$ cat config.mk
export PLATFORM = ihp-sg13g2
export DESIGN_NAME = ram_read_shim_flat
export DESIGN_NICKNAME = d
export VERILOG_FILES = /design/src/rtl/ram_shim_pkg.sv /design/src/rtl/ram_read_shim_if.sv /design/src/rtl/ram_read_shim.sv /design/src/flat_wrapper.sv
export SDC_FILE = /design/constraint.sdc
export NUM_CORES = 1
export LEC_CHECK = 0
export ABC_AREA = 0
export BUFFER_PORTS_ARGS = -buffer_cell sg13g2_buf_2
export CAP_MARGIN = 20
export CORE_ASPECT_RATIO = 1.1
export CORE_UTILIZATION = 33
export CTS_CLUSTER_DIAMETER = 50
export DETAILED_ROUTE_END_ITERATION = 8
export SLEW_MARGIN = 5
export SYNTH_ARGS = -nofsm -noshare
export SYNTH_HDL_FRONTEND = slang
export SYNTH_SLANG_ARGS = --single-unit
export TNS_END_PERCENT = 5
$ cat constraint.sdc
create_clock -name clk -period 1.18 [get_ports clk]
set_input_delay 0.295 -clock clk [delete_from_list [all_inputs] [get_ports clk]]
set_output_delay 0.295 -clock clk [all_outputs]
set_load 0.05 [all_outputs]
$ cat src/rtl/ram_shim_pkg.sv
// ram_shim_pkg: definitions shared by the raster RAM shims (read and write).
//   - FSM state encodings IDLE/LOW/HIGH/DONE
//   - default per-word address stride
//   - address-formation helper: base + zero-extended byte offset
// No ports; the writer reuses the same package.
package ram_shim_pkg;

    localparam logic [1:0] ST_IDLE = 2'd0;
    localparam logic [1:0] ST_LOW  = 2'd1;
    localparam logic [1:0] ST_HIGH = 2'd2;
    localparam logic [1:0] ST_DONE = 2'd3;

    // Byte offset advance per RAM word; equals the writer's stride.
    localparam int ADDR_STEP_DEFAULT = 8;

    // Both shims form addresses the same way.
    // Callers widen the base and offset to 64 bits and then truncate the
    // result to their own bus width.
    function automatic logic [63:0] shim_addr(input logic [63:0] base,
                                              input logic [63:0] offset);
        return base + offset;
    endfunction

endpackage

$ cat src/rtl/ram_read_shim_if.sv
// ram_read_shim_if: bundles the consumer handshake and the RAM read port.
//   Consumer side: fetch, rewind (in); data, finished (out)
//   RAM side:      addr, read (out); word, valid (in)
//   sign_err exists only when RAM_SIGN_CHECK_EN is defined.
// modport master is the shim; modport slave is the consumer and the RAM.
interface ram_read_shim_if #(
    parameter int DAT_WID  = 24,
    parameter int RAM_WORD = 16,
    parameter int RAM_WID  = 32
);
    logic                       fetch;
    logic                       rewind;
    logic signed [DAT_WID-1:0]  data;
    logic                       finished;
    logic [RAM_WID-1:0]         addr;
    logic                       read;
    logic [RAM_WORD-1:0]        word;
    logic                       valid;
`ifdef RAM_SIGN_CHECK_EN
    logic                       sign_err;
`endif

    modport master (
        input  fetch, rewind, word, valid,
`ifdef RAM_SIGN_CHECK_EN
        output sign_err,
`endif
        output data, finished, addr, read
    );

    modport slave (
        output fetch, rewind, word, valid,
`ifdef RAM_SIGN_CHECK_EN
        input  sign_err,
`endif
        input  data, finished, addr, read
    );

endinterface

$ cat src/rtl/ram_read_shim.sv
// ram_read_shim: fetches two consecutive RAM words (low word first) from a
// linear buffer at BASE_ADDR and reassembles them into one signed sample.
//   clk   - system clock
//   rst_n - synchronous reset, active-low
//   bus   - ram_read_shim_if.master (fetch/rewind/data/finished,
//           addr/read/word/valid, optional sign_err)
// The RAM_SIGN_CHECK_EN macro enables a sticky check that each high word is
// a valid sign extension of the sample.
//
// state | meaning
// IDLE  | waiting for fetch; rewind zeroes the offset
// LOW   | read request for the low word is outstanding
// HIGH  | one gap cycle, then read request for the high word is outstanding
// DONE  | sample is valid; wait for fetch to drop
module ram_read_shim
    import ram_shim_pkg::*;
#(
    parameter int                 RAM_WID      = 32,
    parameter logic [RAM_WID-1:0] BASE_ADDR    = RAM_WID'(32'h0100_0000),
    parameter int                 MAX_BYTE_WID = 13,
    parameter int                 DAT_WID      = 24,
    parameter int                 RAM_WORD     = 16,
    parameter int                 ADDR_STEP    = ADDR_STEP_DEFAULT
) (
    input  logic             clk,
    input  logic             rst_n,
    ram_read_shim_if.master  bus
);

    localparam int HI_WID = DAT_WID - RAM_WORD;
    localparam logic [MAX_BYTE_WID-1:0] STEP = MAX_BYTE_WID'(ADDR_STEP);

    logic [1:0]                state;
    logic [MAX_BYTE_WID-1:0]   offset;
    logic [RAM_WORD-1:0]       low_word;
    logic signed [DAT_WID-1:0] data_q;
    logic                      read_q;
    logic                      finished_q;

`ifdef RAM_SIGN_CHECK_EN
    // The sample's sign bit and every bit above it in the high word must agree.
    localparam int SX_WID = RAM_WORD - HI_WID + 1;
    logic              sign_err_q;
    logic [SX_WID-1:0] sx_bits;
    logic              sx_bad;

    assign sx_bits      = bus.word[RAM_WORD-1:HI_WID-1];
    assign sx_bad       = !((&sx_bits) || !(|sx_bits));
    assign bus.sign_err = sign_err_q;
`endif

    // The offset wraps silently, which keeps addr inside the buffer.
    always_ff @(posedge clk) begin
        if (!rst_n) begin
            state      <= ST_IDLE;
            offset     <= '0;
            low_word   <= '0;
            data_q     <= '0;
            read_q     <= 1'b0;
            finished_q <= 1'b0;
`ifdef RAM_SIGN_CHECK_EN
            sign_err_q <= 1'b0;
`endif
        end else begin
            case (state)
                ST_IDLE: begin
                    if (bus.rewind) begin
                        offset <= '0;
`ifdef RAM_SIGN_CHECK_EN
                        sign_err_q <= 1'b0;
`endif
                    end else if (bus.fetch) begin
                        read_q <= 1'b1;
                        state  <= ST_LOW;
                    end
                end
                ST_LOW: begin
                    if (read_q && bus.valid) begin
                        low_word <= bus.word;
                        read_q   <= 1'b0;
                        offset   <= offset + STEP;
                        state    <= ST_HIGH;
                    end
                end
                ST_HIGH: begin
                    if (!read_q) begin
                        // The RAM port requires one idle cycle between requests.
                        read_q <= 1'b1;
                    end else if (bus.valid) begin
                        data_q     <= {bus.word[HI_WID-1:0], low_word};
                        read_q     <= 1'b0;
                        offset     <= offset + STEP;
                        finished_q <= 1'b1;
                        state      <= ST_DONE;
`ifdef RAM_SIGN_CHECK_EN
                        if (sx_bad) sign_err_q <= 1'b1;
`endif
                    end
                end
                ST_DONE: begin
                    if (!bus.fetch) begin
                        finished_q <= 1'b0;
                        state      <= ST_IDLE;
                    end
                end
                default: state <= ST_IDLE;
            endcase
        end
    end

    assign bus.addr     = RAM_WID'(shim_addr(64'(BASE_ADDR), 64'(offset)));
    assign bus.read     = read_q;
    assign bus.data     = data_q;
    assign bus.finished = finished_q;

endmodule

$ cat src/flat_wrapper.sv
// flat-port wrapper written by rule: the top's interface ports become plain ports
module ram_read_shim_flat import ram_shim_pkg::*;
#(
    parameter int                 RAM_WID      = 32,
    parameter logic [RAM_WID-1:0] BASE_ADDR    = RAM_WID'(32'h0100_0000),
    parameter int                 MAX_BYTE_WID = 13,
    parameter int                 DAT_WID      = 24,
    parameter int                 RAM_WORD     = 16,
    parameter int                 ADDR_STEP    = ADDR_STEP_DEFAULT
)
  (clk, rst_n, bus_fetch, bus_rewind, bus_word, bus_valid, bus_data, bus_finished, bus_addr, bus_read);
  ram_read_shim_if #(.DAT_WID(DAT_WID), .RAM_WORD(RAM_WORD), .RAM_WID(RAM_WID)) bus_i ();
  input  logic clk;
  input  logic rst_n;
  input wire logic [$bits(bus_i.fetch)-1:0] bus_fetch;
  input wire logic [$bits(bus_i.rewind)-1:0] bus_rewind;
  input wire logic [$bits(bus_i.word)-1:0] bus_word;
  input wire logic [$bits(bus_i.valid)-1:0] bus_valid;
  output wire logic [$bits(bus_i.data)-1:0] bus_data;
  output wire logic [$bits(bus_i.finished)-1:0] bus_finished;
  output wire logic [$bits(bus_i.addr)-1:0] bus_addr;
  output wire logic [$bits(bus_i.read)-1:0] bus_read;
  assign bus_i.fetch = bus_fetch;
  assign bus_i.rewind = bus_rewind;
  assign bus_i.word = bus_word;
  assign bus_i.valid = bus_valid;
  assign bus_data = bus_i.data;
  assign bus_finished = bus_i.finished;
  assign bus_addr = bus_i.addr;
  assign bus_read = bus_i.read;
  ram_read_shim #(.RAM_WID(RAM_WID), .BASE_ADDR(BASE_ADDR), .MAX_BYTE_WID(MAX_BYTE_WID), .DAT_WID(DAT_WID), .RAM_WORD(RAM_WORD), .ADDR_STEP(ADDR_STEP)) u_core (.clk(clk), .rst_n(rst_n), .bus(bus_i));
endmodule
$ cat ihp-sg13g2_excerpts/config.mk
# From ihp-sg13g2/config.mk (excerpt)
# The design's config.mk overrides what is set with ?=.
export DONT_USE_CELLS += \
sg13g2_lgcp_1 \
sg13g2_sighold \
sg13g2_slgcp_1 \
sg13g2_dfrbp_2
export IO_PLACER_V ?= Metal2
export IO_PLACER_H ?= Metal3
export CORE_MARGIN ?= 17.5
export PLACE_DENSITY ?= 0.65
export MIN_ROUTING_LAYER    ?= Metal2
export MAX_ROUTING_LAYER    ?= Metal5
$ cat ihp-sg13g2_excerpts/tech.lef
# From ihp-sg13g2/lef/sg13g2_tech.lef (excerpt)
LAYER Metal2
  TYPE ROUTING ;
  DIRECTION VERTICAL ;
  PITCH 0.48 ;
  WIDTH 0.20 ;
END Metal2
LAYER Metal3
  TYPE ROUTING ;
  DIRECTION HORIZONTAL ;
  PITCH 0.42 ;
  WIDTH 0.20 ;
END Metal3
LAYER Metal4
  TYPE ROUTING ;
  DIRECTION VERTICAL ;
  PITCH 0.48 ;
  WIDTH 0.20 ;
END Metal4
LAYER Metal5
  TYPE ROUTING ;
  DIRECTION HORIZONTAL ;
  PITCH 0.42 ;
  WIDTH 0.20 ;
END Metal5
# From ihp-sg13g2/lef/sg13g2_stdcell.lef (excerpt)
SITE CoreSite
  CLASS CORE ;
  SIZE 0.48 BY 3.78 ;
END CoreSite
$ cat ihp-sg13g2_excerpts/setRC.tcl
# From ihp-sg13g2/setRC.tcl (excerpt)
# Resistance in kohm and capacitance in pF, per um of wire. Final timing uses extracted values instead.
set_layer_rc -layer Metal2 -resistance 2.53519E-03 -capacitance 1.69121E-04
set_layer_rc -layer Metal3 -resistance 1.54329E-03 -capacitance 1.82832E-04
set_layer_rc -layer Metal4 -resistance 6.31424E-04 -capacitance 1.66454E-04
set_layer_rc -layer Metal5 -resistance 6.84051E-04 -capacitance 8.57431E-05
set_wire_rc -signal -resistance 2.07259E-03 -capacitance 1.73072E-04
set_wire_rc -clock -resistance 2.48603E-03 -capacitance 1.44812E-04
$ cat ihp-sg13g2_excerpts/cells.lib
/* Excerpt of the cell library that the flow read, with its values unchanged. It holds, for a
   selection of cell families, the type with the most total area after synthesis of the first run.
   Some cells of the worst setup path after layout of the first run are included. Delay tables are
   given for some arcs of that path, cut to the rows and columns near its slews and loads. Of an
   arc's conditions, only those that set its delay on the path are kept. Everything else is left
   out. */
/* ihp-sg13g2/lib/sg13g2_stdcell_typ_1p20V_25C.lib */
library (sg13g2_stdcell_typ_1p20V_25C) {
  delay_model : table_lookup;
  capacitive_load_unit (1,pf);
  leakage_power_unit : "1pW";
  time_unit : "1ns";
  voltage_unit : "1V";
  nom_temperature : 25;
  nom_voltage : 1.2;
  operating_conditions (sg13g2_stdcell_typ_1p20V_25C) {
    process : 1;
    temperature : 25;
    voltage : 1.2;
  }
  lu_table_template (TIMING_DELAY_7x7ds1) {
    variable_1 : input_net_transition;
    variable_2 : total_output_net_capacitance;
  }
  cell (sg13g2_a21oi_1) {
    area : 9.072;
    cell_leakage_power : 114.477;
    pin (Y) {
      direction : "output";
      function : "!((A1*A2)+B1)";
      max_capacitance : 0.3;
    }
    pin (A1) {
      direction : "input";
      capacitance : 0.00301392;
    }
    pin (A2) {
      direction : "input";
      capacitance : 0.00304949;
    }
    pin (B1) {
      direction : "input";
      capacitance : 0.00287829;
    }
  }
  cell (sg13g2_dfrbpq_1) {
    area : 48.9888;
    cell_leakage_power : 510.516;
    pin (Q) {
      direction : "output";
      function : "IQ";
      max_capacitance : 0.3;
      timing () {
        related_pin : "CLK";
        timing_sense : non_unate;
        timing_type : rising_edge;
        cell_rise (TIMING_DELAY_7x7ds1) {
          index_1 ("0.0186, 0.0966");
          index_2 ("0.0234, 0.039");
          values ( \
            "0.221556, 0.264872", \
            "0.259702, 0.303134" \
          );
        }
      }
    }
    pin (CLK) {
      direction : "input";
      capacitance : 0.00276968;
    }
    pin (D) {
      direction : "input";
      capacitance : 0.00141962;
    }
    pin (RESET_B) {
      direction : "input";
      capacitance : 0.00508666;
    }
    ff (IQ,IQN) {
      clear : "RESET_B'";
      clocked_on : "CLK";
      next_state : "D";
    }
  }
  cell (sg13g2_nand2_1) {
    area : 7.2576;
    cell_leakage_power : 81.2456;
    pin (Y) {
      direction : "output";
      function : "!(A*B)";
      max_capacitance : 0.3;
    }
    pin (A) {
      direction : "input";
      capacitance : 0.00288593;
    }
    pin (B) {
      direction : "input";
      capacitance : 0.00297812;
    }
  }
  cell (sg13g2_nand3_1) {
    area : 9.072;
    pin (Y) {
      direction : "output";
      function : "!(A*B*C)";
      max_capacitance : 0.3;
      timing () {
        related_pin : "C";
        timing_sense : negative_unate;
        timing_type : combinational;
        cell_rise (TIMING_DELAY_7x7ds1) {
          index_1 ("0.0186, 0.0966");
          index_2 ("0.001, 0.0234");
          values ( \
            "0.0313866, 0.0958941", \
            "0.0617536, 0.139592" \
          );
        }
      }
    }
    pin (A) {
      direction : "input";
      capacitance : 0.00287977;
    }
    pin (B) {
      direction : "input";
      capacitance : 0.00300949;
    }
    pin (C) {
      direction : "input";
      capacitance : 0.00297917;
    }
  }
  cell (sg13g2_or3_1) {
    area : 12.7008;
    pin (X) {
      direction : "output";
      function : "(A+B+C)";
      max_capacitance : 0.3;
      timing () {
        related_pin : "B";
        timing_sense : positive_unate;
        timing_type : combinational;
        cell_fall (TIMING_DELAY_7x7ds1) {
          index_1 ("0.0966, 0.174");
          index_2 ("0.001, 0.0234");
          values ( \
            "0.156272, 0.231527", \
            "0.177169, 0.254006" \
          );
        }
      }
    }
    pin (A) {
      direction : "input";
      capacitance : 0.00259423;
    }
    pin (B) {
      direction : "input";
      capacitance : 0.00252763;
    }
    pin (C) {
      direction : "input";
      capacitance : 0.00240308;
    }
  }
  cell (sg13g2_xor2_1) {
    area : 14.5152;
    pin (X) {
      direction : "output";
      function : "(A^B)";
      max_capacitance : 0.3;
      timing () {
        related_pin : "A";
        timing_sense : positive_unate;
        timing_type : combinational;
        when : "!B";
        cell_rise (TIMING_DELAY_7x7ds1) {
          index_1 ("0.0186, 0.0966, 0.174");
          index_2 ("0.001, 0.0234, 0.039");
          values ( \
            "0.0718354, 0.20564, 0.296091", \
            "0.108702, 0.241829, 0.332504", \
            "0.133612, 0.266107, 0.356604" \
          );
        }
      }
    }
    pin (A) {
      direction : "input";
      capacitance : 0.00574527;
    }
    pin (B) {
      direction : "input";
      capacitance : 0.00513561;
    }
  }
}
; ---- Use of the excerpt's cells after synthesis of the first run
[synth_cells_by_type]
columns = cell_type, count, total_area_um2
row1 = dfrbpq_1, 54, 2645.4
row2 = a21oi_1, 47, 426.4
row3 = nand2_1, 50, 362.9
row4 = nand3_1, 6, 54.4
row5 = or3_1, 3, 38.1
row6 = xor2_1, 1, 14.5
row7 = types not in the excerpt (24), 156, 1504.1
row8 = total, 317, 5045.8

; ---- Slew, load and delay along the final worst setup path of the first run
; Loads are pin plus wire capacitance. Wire resistance can move a delay away from a plain table lookup.
[layout_launch]
path_type = register to register
launch_clock_arrival_ns = 0.2347
[layout_arcs]
columns = cell_type, pins, edges, input_wire_delay_ns, input_transition_ns, output_load_pF, cell_delay_ns
row1 = dfrbpq_1, CLK -> Q, rise -> rise, 0.0000, 0.0538, 0.0313, 0.2605
row2 = xor2_1, A -> X, rise -> rise, 0.0005, 0.1325, 0.0313, 0.2989
row3 = nand3_1, C -> Y, rise -> fall, 0.0004, 0.2801, 0.0088, 0.1730
row4 = or3_1, B -> X, fall -> fall, 0.0001, 0.1135, 0.0050, 0.1742
row5 = nand3_1, C -> Y, fall -> rise, 0.0001, 0.0396, 0.0073, 0.0586
[layout_path_end]
t_arrival_ns = 1.2011
required_ns = 1.2885
slack_ns = 0.0874

==> out/qor.yml, run 1 <==
outcome:
  outcome: "finished clean"
setup_path:
  crit_fanout: 7
  arrival_ns: 1.20
  cp.required_ns: 1.29
  end_kind: "flop"
  start_kind: "flop"
  path_class: "flop to flop"
power:
  seqPwrFrac_pct: 73.1
  vdd_drop_max_v: 0.00655
  intPower_mw: 2.83
  p_sw_mw: 0.578
  switching_share_pct: 17.0
  powerDensity_nw_per_um2: 554
  cellLeakagePower_nw: 550
  p_comb_share_pct: 7.0
  totalPowerFinal_mw: 3.41
  power_frac_clock_pct: 19.9
die:
  pin_count: 79
  dieHeight_um: 165
  rows: 33
  core_area_um2: 14700
  fp.dieArea_um2: 25200
  die_w_um: 153
  tap_cells: 0
  initial_core_util_pct: 34.4
placement:
  io_buffers: 56
  placed_cells: 441
  post_dp_cell_area_um2: 6010
  gp_congestion: 0.508
  hpwl_mm: 7.76
logic_synthesis:
  yosys.area.top_type: "dfrbpq_1"
  synth.area.top_cells: "dfrbpq_1 52%, a21oi_1 8.5%, nand2_1 7.2%"
  syn_avg_cell_area_um2: 15.9
  synth_seq_area_share_pct: 52.4
  synth_compound_area_share_pct: 15.2
  synth_top_flop_cell: "dfrbpq_1"
  muxShareOfSynthArea_pct: 0
  synthSimpleGateAreaFrac_pct: 21.8
  ys_ff_latch: 54
  synthCells: 317
  synthTopCellsByCount: "54 x dfrbpq_1, 50 x nand2_1, 47 x a21oi_1, 31 x buf_1, 30 x o21ai_1"
  yosysTopAreaCellShare_pct: 52.4
  synth_xor_area_share_pct: 0.575
  ys_types: 30
  netlist_area_um2: 5050
  yosysWarnings: 1
  synth_comb_area_leader: "simple AND/OR/NAND/NOR gates"
  synth.most_common_cell: "dfrbpq_1"
routing:
  wl_metal2_mm: 5.10
  dr_wl_metal4_um: 86
  ant_nets: 0
  dr_wl_metal3_mm: 4.51
  totalWireLength_mm: 9.70
  drt_first_iter_violations: 116
  dr_total_vias: 2388
  drc: 0
  vias_per_cell: 5.28
  dr.pass1.iters: 4
  wire_per_inst_um: 21.5
min_path:
  hold_class: "input port to flop"
sta:
  slew_violations: 0
  finClkSkew_ns: 0.00712
  rsz0062_at_grt: "false"
  min_period_ns: 1.09
  final.period_utilization_pct: 92.6
  fmax_ghz: 0.915
  hold_ws_ns: 0.230
  slew_headroom_pct: 88.8
  finalHoldViolations: 0
  fin_setup_tns_ns: 0
  drv_fanout: 0
  tightest_slew_ns: 0.280
  finalSetupViolations: 0
grt:
  grt_first_pass_wirelength_mm: 15.3
  grt_pass1_vias: 2449
  antenna_found_initial: 0
  gr-total-overflow: 0
  grt_max_degree: 9
  grt_usage_pct: 5.34
clock_network:
  cts_tree: "done"
  cts_buffers: 9
  clk_pin_slew_ns: 0.05
  cts_root_buf: "buf_4"
  clock_latency_ns: 0.23
  cts_max_level: 3
  cts_buffer_depth: 2
  numClockSinks: 54
  hold_buffers: 0
cells_and_area:
  area_growth_syn_to_layout_pct: 22.0
  final_nets: 473
  final-instance-count-excl-fill: 452
  diodes: 0
  drive_above_1_share_pct: 18.4
  final_area_um2: 6160
run:
  max-cap-violations: 0
worst paths after layout:
check                          start            endpoint  slack [ns]  cells after the start
setup / recovery     u_core.state[0]    u_core.offset[9]        0.09                      4
hold / removal           bus_word[8]  u_core.low_word[8]        0.23                      3
setup reg to reg     u_core.state[0]    u_core.offset[9]        0.09                      4
hold reg to reg   u_core.low_word[6]  u_core.bus.data[6]        0.30                      2
repair_timing:
item | in CTS | in global routing
setup buffers | 0 | 0
resized for setup | 0 | 1
setup endpoints to repair | 0 | 9
critical path: stages (launching register included):
cell and delay, ns:
dfrbpq_1 0.26, xor2_1 0.30, nand3_1 0.17, or3_1 0.17, nand3_1 0.06
through the flow:
| stage | setup WS, ns | utilization, % |
|---|---|---|
| floorplan | 0.0466 | - |
| global placement | 0.0473 | 41.0 |
| detailed placement | 0.0172 | 41.0 |
| CTS | 0.0687 | 42.0 |
| global route | 0.00219 | 42.0 |
| finish | 0.0874 | 42.0 |
power groups by stage:
stage	logic [mW]	registers (mW)	clock network, mW
3_3_place_gp	0.233	2.53	0
4_1_cts	0.235	2.49	0.723
2_1_floorplan	0.188	2.53	0
3_5_place_dp	0.234	2.53	0
6_report	0.240	2.49	0.678
5_1_grt	0.264	2.48	0.783
kinds of logic (layout without fill, tap and decap cells):
logic type	count (synthesis)	count (layout)
XOR/XNOR	2	2
AO/OA/AOI/OAI	82	82
AND/OR/NAND/NOR	124	124
other	2	76
buffers and inverters	53	114
flip-flops	54	54
layout by cell type (no fill, tap or decap), types with 2 or more instances in the layout:
cell and n:
nor2_1 7, o21ai_1 30, nand3_1 6, buf_2 65
buf_1 24, nor3_1 4, and4_1 2, nand2_1 50
tiehi 55, and3_1 3, dfrbpq_1 54, buf_4 10
tielo 21, or3_1 3, nor2b_1 2, a221oi_1 3
nand2b_1 26, nand4_1 10, nor2_2 2, a21o_1 2
inv_1 11, buf_8 4, a21oi_1 47, and2_1 5
registers in the layout (all words and copies together), names as in the netlist:
signal,count
u_core.low_word,16
u_core.bus.read,1
u_core.bus.data,24
u_core.offset,10
u_core.state,2
u_core.bus.finished,1
metal layers:
layer	GRT usage, %	part of all wire, %	vias to the layer above
Metal1	-	-	1281
Metal2	13.4	53	1078
Metal3	8.57	47	29
Metal4	0	0.89	0
Metal5	0	0	-
area by class of cell:
cell class / count / area, µm²
fill: 934 / 8510
sequential: 54 / 2650
multi-input combinational: 208 / 1900
timing repair buffer: 94 / 873
tie: 76 / 552
clock buffer: 9 / 131
inverter: 9 / 49.0
clock inverter: 2 / 10.9
Note: power is estimated with default switching activity, not from simulation.
==> inputs of run 2 (changes only) <==
SETUP_SLACK_MARGIN = 0.5   (was default)
==> out/qor.yml, run 2 (synthesis gave the netlist of run 1 again) <==
routing:
  dr_wl_metal3_mm: 4.60
  wire_per_inst_um: 21.9
  dr_wl_metal4_um: 68
  ant_nets: 0
  drt_first_iter_violations: 110
  dr.pass1.iters: 4
  vias_per_cell: 5.12
  wl_metal2_mm: 5.68
  highest_layer: "Metal4"
  dr_total_vias: 2416
  drc: 0
  totalWireLength_mm: 10.4
clock_network:
  clk_pin_slew_ns: 0.06
  cts_max_level: 3
  cts_root_buf: "buf_4"
  cts_buffer_depth: 2
  cts_buffers: 9
  numClockSinks: 54
  cts_tree: "done"
  clock_latency_ns: 0.24
cells_and_area:
  diodes: 0
  layout_common_cells: "63 x buf_2, 55 x tiehi, 43 x dfrbpq_1"
  largest_register_ffs: 24
  layout_commonest_cell: "buf_2"
  final_nets: 488
  area_growth_syn_to_layout_pct: 32.0
  multi_input_area_um2: 2010
  fill_cells: 895
  drive_above_1_share_pct: 28.2
  final_area_um2: 6660
  regArea_um2: 2670
  fin_util_pct: 45.4
placement:
  hpwl_mm: 8.08
  gp_congestion: 0.515
  post_dp_cell_area_um2: 6050
  io_buffers: 56
die:
  initial_core_util_pct: 34.4
  die_w_um: 153
  tap_cells: 0
  core_area_um2: 14700
  fp.dieArea_um2: 25200
  dieHeight_um: 165
  rows: 33
  pin_count: 79
min_path:
  hold_class: "input port to flop"
  min_path_cells: 3
  hold_end: "u_core.low_word[9]"
  hp-start: "bus_word[9]"
power:
  powerDensity_nw_per_um2: 528
  cellLeakagePower_nw: 534
  totalPowerFinal_mw: 3.52
  vdd_drop_max_v: 0.00644
grt:
  grt_usage_pct: 5.67
  antenna_found_initial: 0
  grt_first_pass_wirelength_mm: 16.1
  gr-total-overflow: 0
  grt_max_degree: 9
  grt_pass1_vias: 2517
setup_path:
  r2r_setup_slack_ns: 0.22
  rr_worst_depth: 5
  path_class: "flop to flop"
  rr_endpoint: "u_core.offset[12]"
  end_kind: "flop"
  start_kind: "flop"
  cp.required_ns: 1.30
  arrival_ns: 1.08
  worstReg2RegStart: "u_core.state[0]"
  crit_fanout: 7
sta:
  fin_setup_tns_ns: 0
  rsz0062_at_grt: "true"
  final.period_utilization_pct: 81.5
  finClkSkew_ns: 0.00602
  slew_headroom_pct: 92.0
  slew_violations: 0
  drv_fanout: 0
  fmax_ghz: 1.04
  finalSetupViolations: 0
  finalHoldViolations: 0
  min_period_ns: 0.961
  tightest_slew_ns: 0.200
outcome:
  outcome: "finished clean"
run:
  max-cap-violations: 0
[run 2: layer usage]
| metal | track usage (%) | vias up |
|---|---|---|
| Metal1 | - | 1332 |
| Metal2 | 14.9 | 1057 |
| Metal3 | 8.64 | 27 |
| Metal4 | 0 | 0 |
| Metal5 | 0 | - |
[run 2: worst max-delay path by stage]
stage | start | to | slack, ns | cells past startpoint
2_1_floorplan | u_core.state[0] | u_core.offset[5] | 0.20 | 5
3_3_place_gp | bus_valid | u_core.bus.data[8] | 0.06 | 7
3_5_place_dp | bus_valid | u_core.low_word[3] | 0.02 | 7
4_1_cts | u_core.state[0] | u_core.offset[5] | 0.23 | 6
5_1_grt | u_core.state[0] | u_core.bus.data[5] | 0.16 | 7
6_report | u_core.state[0] | u_core.offset[12] | 0.22 | 5
[run 2: area by class of cell]
| type | instances | area share, % |
|---|---|---|
| clock buffer | 14 | 2.51 |
| clock inverter | 2 | 0.163 |
| sequential | 54 | 40.0 |
| inverter | 9 | 0.735 |
| tie | 76 | 8.28 |
| timing repair buffer | 109 | 18.2 |
| multi-input combinational | 208 | 30.1 |
[run 2: report_power, final]
part	total [mW]	switching [mW]	internal, mW
Sequential	2.49	0.00802	2.48
Combinational	0.277	0.195	0.0812
Clock	0.749	0.414	0.334
Total	3.52	0.617	2.90
[run 2: critical path: stages (launching register included)]
cell	delay, ns
dfrbpq_2	0.22
nand3b_1	0.14
and2_1	0.16
buf_1	0.11
o21ai_1	0.11
nand3_1	0.10
[run 2: what timing repair did]
item,CTS,global route
setup buffers,10,2
resized for setup,46,20
setup endpoints to repair,90,90
pin swaps,11,13
hold buffers,0,0
[run 2: per-stage QoR]
| step | hold slack (ns) | std cells | worst slack [ns] |
|---|---|---|---|
| 2_1_floorplan | 0.274 | 391 | 0.197 |
| 3_3_place_gp | 0.278 | 444 | 0.0600 |
| 3_5_place_dp | 0.286 | 444 | 0.0178 |
| 4_1_cts | 0.219 | 470 | 0.233 |
| 5_1_grt | 0.210 | 472 | 0.156 |
| 6_report | 0.227 | 472 | 0.219 |
==> inputs of run 3 (changes only) <==
clock period = 0.9 ns   (was 1.18 ns; I/O delays follow)
==> out/qor.yml, run 3 (synthesis gave the netlist of run 1 again) <==
die:
  rows: 33
  tap_cells: 0
  core_area_um2: 14700
  dieHeight_um: 165
  fp.dieArea_um2: 25200
  initial_core_util_pct: 34.4
  die_w_um: 153
  pin_count: 79
outcome:
  outcome: "finished with violations"
  failed_checks: "negative setup slack"
setup_path:
  path_class: "flop to flop"
  end_kind: "flop"
  arrival_ns: 1.13
  start_kind: "flop"
  crit_fanout: 5
  cp.required_ns: 1.03
grt:
  antenna_found_initial: 0
  grt_max_degree: 9
  grt_pass1_vias: 2615
  grt_first_pass_wirelength_mm: 16.5
  grt_usage_pct: 5.81
  gr-total-overflow: 0
clock_network:
  clk_pin_slew_ns: 0.06
  cts_max_level: 3
  cts_buffers: 9
  clock_latency_ns: 0.24
  cts_root_buf: "buf_4"
  cts_buffer_depth: 2
  cts_tree: "done"
  numClockSinks: 54
placement:
  dpl_worst_slack_ns: -0.149
  placed_cells: 460
  hpwl_mm: 8.07
  gp_congestion: 0.528
  post_dp_cell_area_um2: 6260
  io_buffers: 56
cells_and_area:
  layout_commonest_cell: "tiehi"
  final_area_um2: 7480
  final_nets: 506
  layout_common_cells: "55 x tiehi, 48 x buf_2, 37 x buf_1"
  diodes: 0
  drive_above_1_share_pct: 38.0
  final-instance-count-excl-fill: 490
  area_growth_syn_to_layout_pct: 48.2
  largest_register_ffs: 24
sta:
  rsz0062_at_grt: "true"
  finalSetupViolations: 52
  finalHoldViolations: 0
  slew_violations: 0
  tightest_slew_ns: 0.180
  hold_ws_ns: 0.147
  min_period_ns: 1.01
  drv_fanout: 0
  final.period_utilization_pct: 112
  fmax_ghz: 0.995
  slew_headroom_pct: 92.8
  finClkSkew_ns: 0.00679
  fin_ws_ns: -0.105
routing:
  dr_total_vias: 2491
  wire_per_inst_um: 22.1
  dr.pass1.iters: 4
  drc: 0
  drt_first_iter_violations: 182
  totalWireLength_mm: 10.8
  ant_nets: 0
  vias_per_cell: 5.08
power:
  vdd_drop_max_v: 0.00874
  cellLeakagePower_nw: 507
  powerDensity_nw_per_um2: 624
min_path:
  hold_class: "input port to flop"
run:
  max-cap-violations: 0
## run 3: layer usage
metal	global-route usage (%)	up-vias	wire length [µm]
Metal1	-	1364	-
Metal2	15.4	1092	6100
Metal3	8.75	35	4580
Metal4	0	0	130
Metal5	0	-	0
## run 3: cell type report
type	instances	area [µm²]
clock buffers	14	167
flip-flops and latches	54	2690
tie cells	76	552
repair buffers	127	1860
clock inverters	2	10.9
fillers	843	7190
inverters	9	49.0
multi-input cells	208	2150
## run 3: timing repair
action / 4_1_cts / 5_1_grt
gates resized for setup: 104 / 43
pin swaps: 26 / 20
hold buffers: 0 / 0
cloned: 0 / 0
setup buffers: 10 / 4
hold endpoints to repair: 0 / 0
endpoints found under the setup margin: 90 / 90
## run 3: worst paths after layout
kind                                         start                   to  slack, ns  cells past startpoint
worst max-delay path               u_core.state[0]      u_core.state[1]      -0.11                      9
worst max register to register     u_core.state[0]      u_core.state[1]      -0.11                      9
worst min register to register  u_core.low_word[0]   u_core.bus.data[0]       0.30                      2
worst min-delay path                  bus_word[14]  u_core.low_word[14]       0.15                      3
## run 3: report_power, final
part | internal, mW | switching (mW)
registers | 3.26 | 0.00959
clock network | 0.438 | 0.559
logic | 0.134 | 0.269
total | 3.83 | 0.838
## run 3: stage by stage
step	power, mW	setup TNS (ns)	utilization (%)
after floorplan	3.58	-2.90	-
after global placement	3.65	-3.21	42.6
after detailed placement	3.66	-4.79	42.6
after CTS	4.68	-1.69	49.0
after global routing	4.83	-5.81	51.0
final	4.67	-1.93	51.0
## run 3: worst max-delay path, cell delays in order (launching register included)
cell      delay (ns)
dfrbpq_2        0.22
nand3_1         0.12
buf_1           0.10
buf_1           0.07
buf_1           0.06
buf_1           0.06
buf_1           0.07
buf_1           0.06
buf_2           0.07
a21oi_2         0.05
